**config.mk**
```make
export PLATFORM = ihp-sg13g2
export DESIGN_NAME = trace_packer_flat
export DESIGN_NICKNAME = d
export VERILOG_FILES = /design/src/rtl/trace_packer_pkg.sv /design/src/rtl/trace_packer_if.sv /design/src/rtl/trace_packer.sv /design/src/flat_wrapper.sv
export SDC_FILE = /design/constraint.sdc
export NUM_CORES = 1
export LEC_CHECK = 0
export CORE_MARGIN = 20
export CORE_UTILIZATION = 50
export CTS_CLUSTER_SIZE = 4
export DETAILED_ROUTE_END_ITERATION = 6
export DONT_BUFFER_PORTS = 1
export MAX_ROUTING_LAYER = Metal4
export PLACE_DENSITY = 0.68
export SETUP_SLACK_MARGIN = 0.15
export SLEW_MARGIN = 20
export SYNTH_ARGS = -nofsm -noshare
export SYNTH_HDL_FRONTEND = slang
export SYNTH_SLANG_ARGS = --single-unit
```
**constraint.sdc**
```tcl
create_clock -name clk -period 4.3 [get_ports clk]
set_input_delay 0.645 -clock clk [delete_from_list [all_inputs] [get_ports clk]]
set_output_delay 0.645 -clock clk [all_outputs]
set_load 0.01 [all_outputs]
```
**src/rtl/trace_packer_pkg.sv**
```systemverilog
// trace_packer_pkg -- shared Tracer/Logger store-interface constants and trace FSM states.
// Revision 1.0
`default_nettype none

package trace_packer_pkg;

  localparam int TRB_WIDTH          = 64;
  localparam int TRB_NTRACE_BITS    = $clog2($clog2(TRB_WIDTH) + 1);
  localparam int TRB_EVENT_POS_BITS = $clog2(TRB_WIDTH);

  typedef enum logic [1:0] {
    ARMED     = 2'd0,
    TRIGGERED = 2'd1,
    STOPPED   = 2'd2
  } trace_state_t;

endpackage

`default_nettype wire

```
**src/rtl/trace_packer_if.sv**
```systemverilog
// trace_packer_if -- probe sample input, Logger control and store handshake bundle.
// Revision 1.0
`default_nettype none

interface trace_packer_if;
  import trace_packer_pkg::*;

  logic [TRB_WIDTH-1:0]          trace;
  logic                          trace_valid;
  logic                          trigger;
  logic                          mode;
  logic [TRB_NTRACE_BITS-1:0]    ntrace;
  logic                          trg_delayed;
  logic [TRB_WIDTH-1:0]          data;
  logic                          store;
  logic                          store_perm;
  logic [TRB_EVENT_POS_BITS-1:0] event_pos;
  logic                          trg_event;
  logic                          overflow;

  modport slave (
    input  trace, trace_valid, trigger, mode, ntrace, trg_delayed, store_perm,
    output data, store, event_pos, trg_event, overflow
  );

  modport master (
    output trace, trace_valid, trigger, mode, ntrace, trg_delayed, store_perm,
    input  data, store, event_pos, trg_event, overflow
  );

endinterface

`default_nettype wire

```
**src/rtl/trace_packer.sv**
```systemverilog
// trace_packer -- packs 2**ntrace-bit samples into words for the Logger, tracks first trigger.
// Revision 1.0
`default_nettype none

module trace_packer
  import trace_packer_pkg::*;
(
  input  wire logic      clk,
  input  wire logic      rst_n,
  trace_packer_if.slave  bus
);

  localparam int                         POS_BITS = TRB_EVENT_POS_BITS;
  localparam logic [TRB_NTRACE_BITS-1:0] NT_MAX   = TRB_NTRACE_BITS'(POS_BITS);
  localparam logic [POS_BITS:0]          ONE_W    = 1;

  trace_state_t               state, state_nx;
  logic [TRB_WIDTH-1:0]       fill_reg, hold_data;
  logic [POS_BITS-1:0]        fill_cnt, event_pos;
  logic                       fill_trig, hold_valid, hold_trig, overflow;
  logic [TRB_NTRACE_BITS-1:0] ntrace_q;

  logic [TRB_NTRACE_BITS-1:0] nt;
  logic [POS_BITS-1:0]        k, last_idx, pos;
  logic [POS_BITS:0]          lane_w;
  logic [TRB_WIDTH-1:0]       lane_mask, word_nx;
  logic width_chg, accept, trig_take, stop_now, word_done, word_trig, handoff, hold_free;

  // A width change restarts the word, so the sample arriving with it lands at slot 0.
  always_comb begin
    nt        = (bus.ntrace > NT_MAX) ? NT_MAX : bus.ntrace;
    width_chg = (bus.ntrace != ntrace_q);
    k         = width_chg ? '0 : fill_cnt;
    last_idx  = POS_BITS'((TRB_WIDTH >> nt) - 1);
    pos       = k << nt;
    lane_w    = ONE_W << nt;
    lane_mask = ~({TRB_WIDTH{1'b1}} << lane_w);
    accept    = bus.trace_valid && (state != STOPPED);
    trig_take = accept && bus.trigger && (state == ARMED);
    stop_now  = (state == TRIGGERED) && bus.mode && bus.trg_delayed;
    word_done = accept && (k == last_idx);
    word_nx   = (width_chg ? '0 : fill_reg) | ((bus.trace & lane_mask) << pos);
    word_trig = (fill_trig && !width_chg) || trig_take;
    handoff   = hold_valid && bus.store_perm;
    hold_free = !hold_valid || handoff;
  end

  always_comb begin
    state_nx = state;
    case (state)
      ARMED:     if (trig_take) state_nx = TRIGGERED;
      TRIGGERED: if (stop_now)  state_nx = STOPPED;
      STOPPED:   state_nx = STOPPED;
      default:   state_nx = ARMED;
    endcase
  end

  always_ff @(posedge clk or negedge rst_n) begin
    if (!rst_n) state <= ARMED;
    else        state <= state_nx;
  end

  always_ff @(posedge clk or negedge rst_n) begin
    if (!rst_n) begin
      fill_reg   <= '0;
      fill_cnt   <= '0;
      fill_trig  <= 1'b0;
      hold_data  <= '0;
      hold_valid <= 1'b0;
      hold_trig  <= 1'b0;
      event_pos  <= '0;
      overflow   <= 1'b0;
      ntrace_q   <= '0;
    end else begin
      ntrace_q <= bus.ntrace;

      if (stop_now || word_done || (width_chg && !accept)) begin
        fill_reg  <= '0;
        fill_cnt  <= '0;
        fill_trig <= 1'b0;
      end else if (accept) begin
        fill_reg  <= word_nx;
        fill_cnt  <= k + 1'b1;
        fill_trig <= word_trig;
      end

      if (trig_take) event_pos <= pos;

      // A completed word may enter the holding register on the same edge it drains.
      if (word_done && hold_free) begin
        hold_data  <= word_nx;
        hold_valid <= 1'b1;
        hold_trig  <= word_trig;
      end else if (handoff) begin
        hold_valid <= 1'b0;
        hold_trig  <= 1'b0;
      end

      if (word_done && !hold_free) overflow <= 1'b1;
    end
  end

  assign bus.data      = hold_data;
  assign bus.store     = hold_valid;
  assign bus.event_pos = event_pos;
  assign bus.trg_event = handoff && hold_trig;
  assign bus.overflow  = overflow;

endmodule

`default_nettype wire
```
**src/flat_wrapper.sv**
```systemverilog
// flat-port wrapper written by rule: the top's interface ports become plain ports
module trace_packer_flat import trace_packer_pkg::*;
  (clk, rst_n, bus_trace, bus_trace_valid, bus_trigger, bus_mode, bus_ntrace, bus_trg_delayed, bus_store_perm, bus_data, bus_store, bus_event_pos, bus_trg_event, bus_overflow);
  trace_packer_if bus_i ();
  input  wire logic clk;
  input  wire logic rst_n;
  input wire logic [$bits(bus_i.trace)-1:0] bus_trace;
  input wire logic [$bits(bus_i.trace_valid)-1:0] bus_trace_valid;
  input wire logic [$bits(bus_i.trigger)-1:0] bus_trigger;
  input wire logic [$bits(bus_i.mode)-1:0] bus_mode;
  input wire logic [$bits(bus_i.ntrace)-1:0] bus_ntrace;
  input wire logic [$bits(bus_i.trg_delayed)-1:0] bus_trg_delayed;
  input wire logic [$bits(bus_i.store_perm)-1:0] bus_store_perm;
  output wire logic [$bits(bus_i.data)-1:0] bus_data;
  output wire logic [$bits(bus_i.store)-1:0] bus_store;
  output wire logic [$bits(bus_i.event_pos)-1:0] bus_event_pos;
  output wire logic [$bits(bus_i.trg_event)-1:0] bus_trg_event;
  output wire logic [$bits(bus_i.overflow)-1:0] bus_overflow;
  assign bus_i.trace = bus_trace;
  assign bus_i.trace_valid = bus_trace_valid;
  assign bus_i.trigger = bus_trigger;
  assign bus_i.mode = bus_mode;
  assign bus_i.ntrace = bus_ntrace;
  assign bus_i.trg_delayed = bus_trg_delayed;
  assign bus_i.store_perm = bus_store_perm;
  assign bus_data = bus_i.data;
  assign bus_store = bus_i.store;
  assign bus_event_pos = bus_i.event_pos;
  assign bus_trg_event = bus_i.trg_event;
  assign bus_overflow = bus_i.overflow;
  trace_packer u_core (.clk(clk), .rst_n(rst_n), .bus(bus_i));
endmodule
```
==> out/summary.txt, run 1 <==
Unrepaired setup endpoints after global routing: no
Max Transition Viols Final: 0
Die ar.: 43,000 sq um
# Post-CTS Setup Buffers: 0
Worst-margin pin slew: 742 ps
Starting Density: 51.6%
Total CTS buffers: 49
Pre-Repair DR Iteration Count: 4
Vias/cell: 7.57
GPL Wtd Cong: 0.688
Endpoints failing setup: 0
Initial DRC count: 456
Wirelength per Cell: 38.7 um
Max-Cap Viols: 0
Pin count of the biggest net entering global routing: 150
Data arrival, critical path: 2850 ps
Worst Skew: 6.41 ps
Post-synth net total: 889
Placed cells: 807
Grt total ovfl: 0
Critical path class: in2reg
Clock tree from TritonCTS: built
Clk sinks: 149
Most common cell after layout, fill and taps aside: dfrbpq_1
CP max FO: 27
Finished Layout Cells: 867
Failing checks: fanout limit
Max-fanout violation count: 1
Area delta synth->final: 8.99%
Storage cell area: 7300 sq um
Die Ht: 207 um
Antenna diodes: 0
Status: finished with violations
# fillers: 1,398
Leakage: 0.843 uW
Later-pin clock latency in the skew report: 380 ps
Area of the core: 27,200 sq um
# port buffers: 0
Clock transition at path regs: 30 ps
CP startpoint kind: input port
Post-route DRC violation count: 0
Synthesized instance count: 815
Antenna Nets Post-Route: 0
Final total power: 4060 uW
Worst EP required: 4550 ps
#FFs+latches synth: 149
Tapcells: 0
Post-DP HPWL: 25,600 um
CTS Buffer Depth: 3
Final setup TNS: 0 ps
Final net count: 932
First-pass GRT wire length: 49,400 um
Fraction of layout cells with a size suffix above 1: 6.57%
Die X: 207 um
Fin crit share: 60.5%
Area of the multi-input gates: 5830 sq um
H-Tree Depth: 5
Pwr dens: 266 nW/um^2
Via count: 6,561
Root Buffer: buf_8
All-layer global routing usage: 14.5%
Crit path time final: 2600 ps
Worst IR drop on VDD: 10.7 mV
Most frequent cells in the layout: dfrbpq_1, nand2_1, o21ai_1
Io pins: 147
Avg Inst Size Synth: 17.2 sq um
Row count: 43
Register area share after synthesis: 52.1%
Crit. End Element: flop
Unique masters post-synth: 36
Final hold vios: 0
Ys Warns: 1
Mapped Area: 14,000 sq um
Fmax: 384 MHz
Initial antenna violation count: 0
CTS resizes: 0
Slew margin rel.: 70.4%
Vias in the first global route: 6,531
# hold bufs at CTS: 0
Drt total wl: 33,600 um
Worst hold path type: reg2reg
-- layer usage --
metal	GRT usage, %	wire length, um	vias up	share of wire (%)
Metal5	-	0	-	0
Metal4	1.21	2410	0	7.2
Metal3	17.2	15800	325	47
Metal2	24.2	15400	3147	46
Metal1	-	-	3089	-
-- cell families (layout without fill, tap and decap cells) --
| group | Yosys count | in the layout | synth area share [%] |
|---|---|---|---|
| buffers and inverters | 93 | 145 | 6.29 |
| multiplexers | 38 | 38 | 5.21 |
| AND/OR/NAND/NOR | 288 | 288 | 17.4 |
| flip-flops | 149 | 149 | 52.1 |
| AO/OA/AOI/OAI | 237 | 237 | 18.0 |
| XOR/XNOR | 10 | 10 | 1.04 |
-- cell type report --
class                           count  share of cell area (%)
Clock inverter                     11                   0.392
Inverter                           22                   0.784
Timing Repair Buffer               63                    2.99
Multi-Input combinational cell    573                    38.2
Clock buffer                       49                    9.85
Sequential cell                   149                    47.8
-- path summary, 6_finish.rpt --
path | slack, ps | to | start | cells past startpoint
hold / removal | 280 | u_core.fill_reg[1] | u_core.fill_reg[1] | 2
hold reg to reg | 280 | u_core.fill_reg[1] | u_core.fill_reg[1] | 2
setup reg to reg | 1730 | u_core.bus.data[49] | u_core.ntrace_q[2] | 11
setup / recovery | 1700 | u_core.bus.data[49] | bus_ntrace[2] | 11
min in group asynchronous | 390 | u_core.bus.data[62] | rst_n | 0
max in group asynchronous | 3770 | u_core.bus.data[18] | rst_n | 0
-- synth_stat cells (all sizes together) --
cell    number  share of area (%)
buf         71                5.4
and4         2               0.21
xor2         2               0.21
nand2b      11               0.71
nand3b       3               0.27
and2        48                3.1
a21o        23                2.1
inv         22               0.85
nand4        8               0.62
nor3        12               0.83
xnor2        8               0.83
mux2        36                4.7
a21oi       23                1.5
dfrbpq     149                 52
o21ai      117                7.6
nor2        34                1.8
mux4         2               0.54
or3          2               0.18
or2          7               0.45
a22oi       34                2.6
a221oi      40                4.1
nor4         4               0.47
nor2b       13               0.87
and3         6               0.54
nand3       11               0.71
nand2      127                6.6
-- metrics by stage --
stage | cell area (sq um) | utilization, % | worst slack (ps) | hold slack, ps
4_1_cts | 15300 | 56.2 | 1770 | 284
2_1_floorplan | 14000 | - | 2200 | 263
3_5_place_dp | 13700 | 50.5 | 1360 | 276
5_1_grt | 15300 | 56.2 | 1530 | 288
3_3_place_gp | 13700 | 50.5 | 1530 | 271
6_report | 15300 | 56.2 | 1700 | 284
-- power by group --
part / total, uW / switching, uW / internal (uW)
logic: 289 / 181 / 108
clock network: 1610 / 497 / 1110
registers: 2160 / 84.7 / 2080
total: 4060 / 763 / 3300
-- worst max-delay path: stages --
cell and delay (ps):
xnor2_1 230, and3_1 240, mux2_1 180, a221oi_1 340
nand3_1 450, buf_1 200, buf_1 140, buf_1 140
buf_1 160, nand2_1 70, o21ai_1 50
Power figures use the tool's default switching activity.
==> run 2, diff against run 1 <==
ABC_AREA = 1   (was not set)
clock period = 2.4 ns   (was 4.3 ns; I/O delays follow)
==> out/summary.txt, run 2 <==
Status: finished with violations
Failing checks: fanout limit
Data arrival, critical path: 2330 ps
Unrepaired setup endpoints after global routing: no
Critical path class: reg2reg
Routed wl Metal3: 15,000 um
Post-route DRC violation count: 0
Mapped Area: 14,100 sq um
Crit path time final: 2070 ps
# port buffers: 0
Max Transition Viols Final: 0
Post-synth net total: 1,022
Tapcells: 0
Final hold vios: 0
Drt total wl: 32,300 um
Register area share after synthesis: 51.8%
Worst EP required: 2660 ps
Wire length on Metal4: 1020 um
Initial antenna violation count: 0
Commonest cells post-synth: nand2_1, dfrbpq_1, o21ai_1
Wirelength per Cell: 30.8 um
RR Startpoint: u_core.ntrace_q[2]
CP startpoint: u_core.ntrace_q[2]
Vias in the first global route: 6,799
Fmax: 484 MHz
Area share of the largest cell type after synthesis: 51.8%
Grt total ovfl: 0
# fillers: 1,458
Io pins: 147
CP Capture Point: u_core.fill_reg[63]
Unique masters post-synth: 27
Fin crit share: 86.2%
Cell taking the most area after synthesis: dfrbpq_1
Post-DP HPWL: 24,800 um
Die ar.: 43,200 sq um
Leakage: 0.811 uW
Pre-Repair DR Iteration Count: 5
Die Ht: 208 um
Starting Density: 51.8%
Clk sinks: 149
CTS Buffer Depth: 3
Later-pin clock latency in the skew report: 370 ps
All-layer global routing usage: 13.8%
Most common cell after layout, fill and taps aside: nand2_1
Slew margin rel.: 88.2%
CP max FO: 8
Critical R2R Capture: u_core.fill_reg[63]
Endpoints failing setup: 0
Clock transition at path regs: 30 ps
Avg Inst Size Synth: 14.9 sq um
Worst-margin pin slew: 296 ps
# Post-CTS Setup Buffers: 0
Antenna diodes: 0
FF-to-FF setup slack: 330 ps
Antenna Nets Post-Route: 0
Final net count: 1,111
Worst Skew: 11.6 ps
First-pass GRT wire length: 47,700 um
Area of the core: 27,200 sq um
Finished Cell Area: 15,700 sq um
Wl on Metal2: 16,200 um
Die X: 208 um
Worst R2R Path Depth: 15
H-Tree Depth: 5
Top post-synthesis cells by area: dfrbpq_1, nand2_1, o21ai_1, mux2_1, inv_1
Fraction of layout cells with a size suffix above 1: 8.80%
Crit. End Element: flop
Max-fanout violation count: 1
Area delta synth->final: 11.6%
Root Buffer: buf_8
Primary FF master, synth: dfrbpq_1
Max-Cap Viols: 0
Worst IR drop on VDD: 8.61 mV
Initial DRC count: 383
Row count: 43
GPL Wtd Cong: 0.670
Via count: 6,490
Total CTS buffers: 49
Vias/cell: 6.20
Final setup TNS: 0 ps
Cell Area, Placed: 14,100 sq um
#FFs+latches synth: 149
CP startpoint kind: flop
Pwr dens: 409 nW/um^2
Clock tree from TritonCTS: built
Synthesized instance count: 948
Most frequent cells in the layout: nand2_1, dfrbpq_1, o21ai_1
Worst hold path type: in2async
Most frequent cell after synthesis: nand2_1
Ys Warns: 1
Pin count of the biggest net entering global routing: 150
run 2: worst min-delay path by stage:
stage | to | slack [ps] | cells past startpoint
after floorplan | u_core.state[1] | 260 | 1
after global placement | u_core.state[1] | 260 | 1
after detailed placement | u_core.state[1] | 270 | 1
after CTS | u_core.ntrace_q[1] | 20 | 0
after global routing | u_core.bus.store | 160 | 2
final | u_core.bus.data[11] | 110 | 0
run 2: stage by stage:
| step | setup slack, ps | hold slack (ps) | total power (uW) | instances | util (%) |
|---|---|---|---|---|---|
| 2_1_floorplan | 631 | 257 | 3530 | 948 | - |
| 3_3_place_gp | 225 | 262 | 3590 | 983 | 51.8 |
| 3_5_place_dp | 145 | 265 | 3590 | 983 | 51.8 |
| 4_1_cts | 293 | 15.5 | 6450 | 1045 | 57.7 |
| 5_1_grt | 187 | 155 | 6600 | 1046 | 57.8 |
| 6_report | 332 | 113 | 6440 | 1046 | 57.8 |
run 2: metal layers:
metal,up-vias,track usage (%),share of wire (%)
Metal4,0,0.166,3.2
Metal3,151,16.9,47
Metal1,3309,-,-
Metal2,3030,23.6,50
Metal5,-,-,0
run 2: where the power goes:
part	internal (uW)	switching (uW)
combinational	62.4	158
sequential	3340	4.85
clock	1990	884
run 2: cell type report:
type                       instances  area, sq um  area share [%]
sequential                       149         7300            46.4
multi-input combinational        662         5650            35.9
clock buffer                      49         1500            9.56
timing repair buffer              91          738            4.69
inverter                          84          477            3.03
clock inverter                    11         59.9           0.381
run 2: critical path, stage by stage, from the launching register on:
cell      delay, ps
dfrbpq_1        180
xnor2_1         100
nand3_1          90
buf_1           160
buf_1           160
nor2_2          110
nand2_1          70
a21oi_1          90
nor4_1           50
nand3_1          90
nand2_2          80
nor2_1          170
buf_1           240
buf_1           210
nand2_1         100
nand2_1          40
run 2: cell families (layout without fill, tap and decap cells):
logic type | count (synthesis) | count (layout) | synth area share, %
multiplexers | 26 | 26 | 3.35
flip-flops | 149 | 149 | 51.8
AO/OA/AOI/OAI | 158 | 158 | 10.6
buffers and inverters | 137 | 235 | 8.15
AND/OR/NAND/NOR | 471 | 471 | 25.4
XOR/XNOR | 7 | 7 | 0.721
run 2: what timing repair did:
action | in CTS | in global routing
gates resized for setup | 0 | 1
endpoints found under the setup margin | 0 | 16
hold endpoints to repair | 2 | 1
hold buffers | 2 | 1
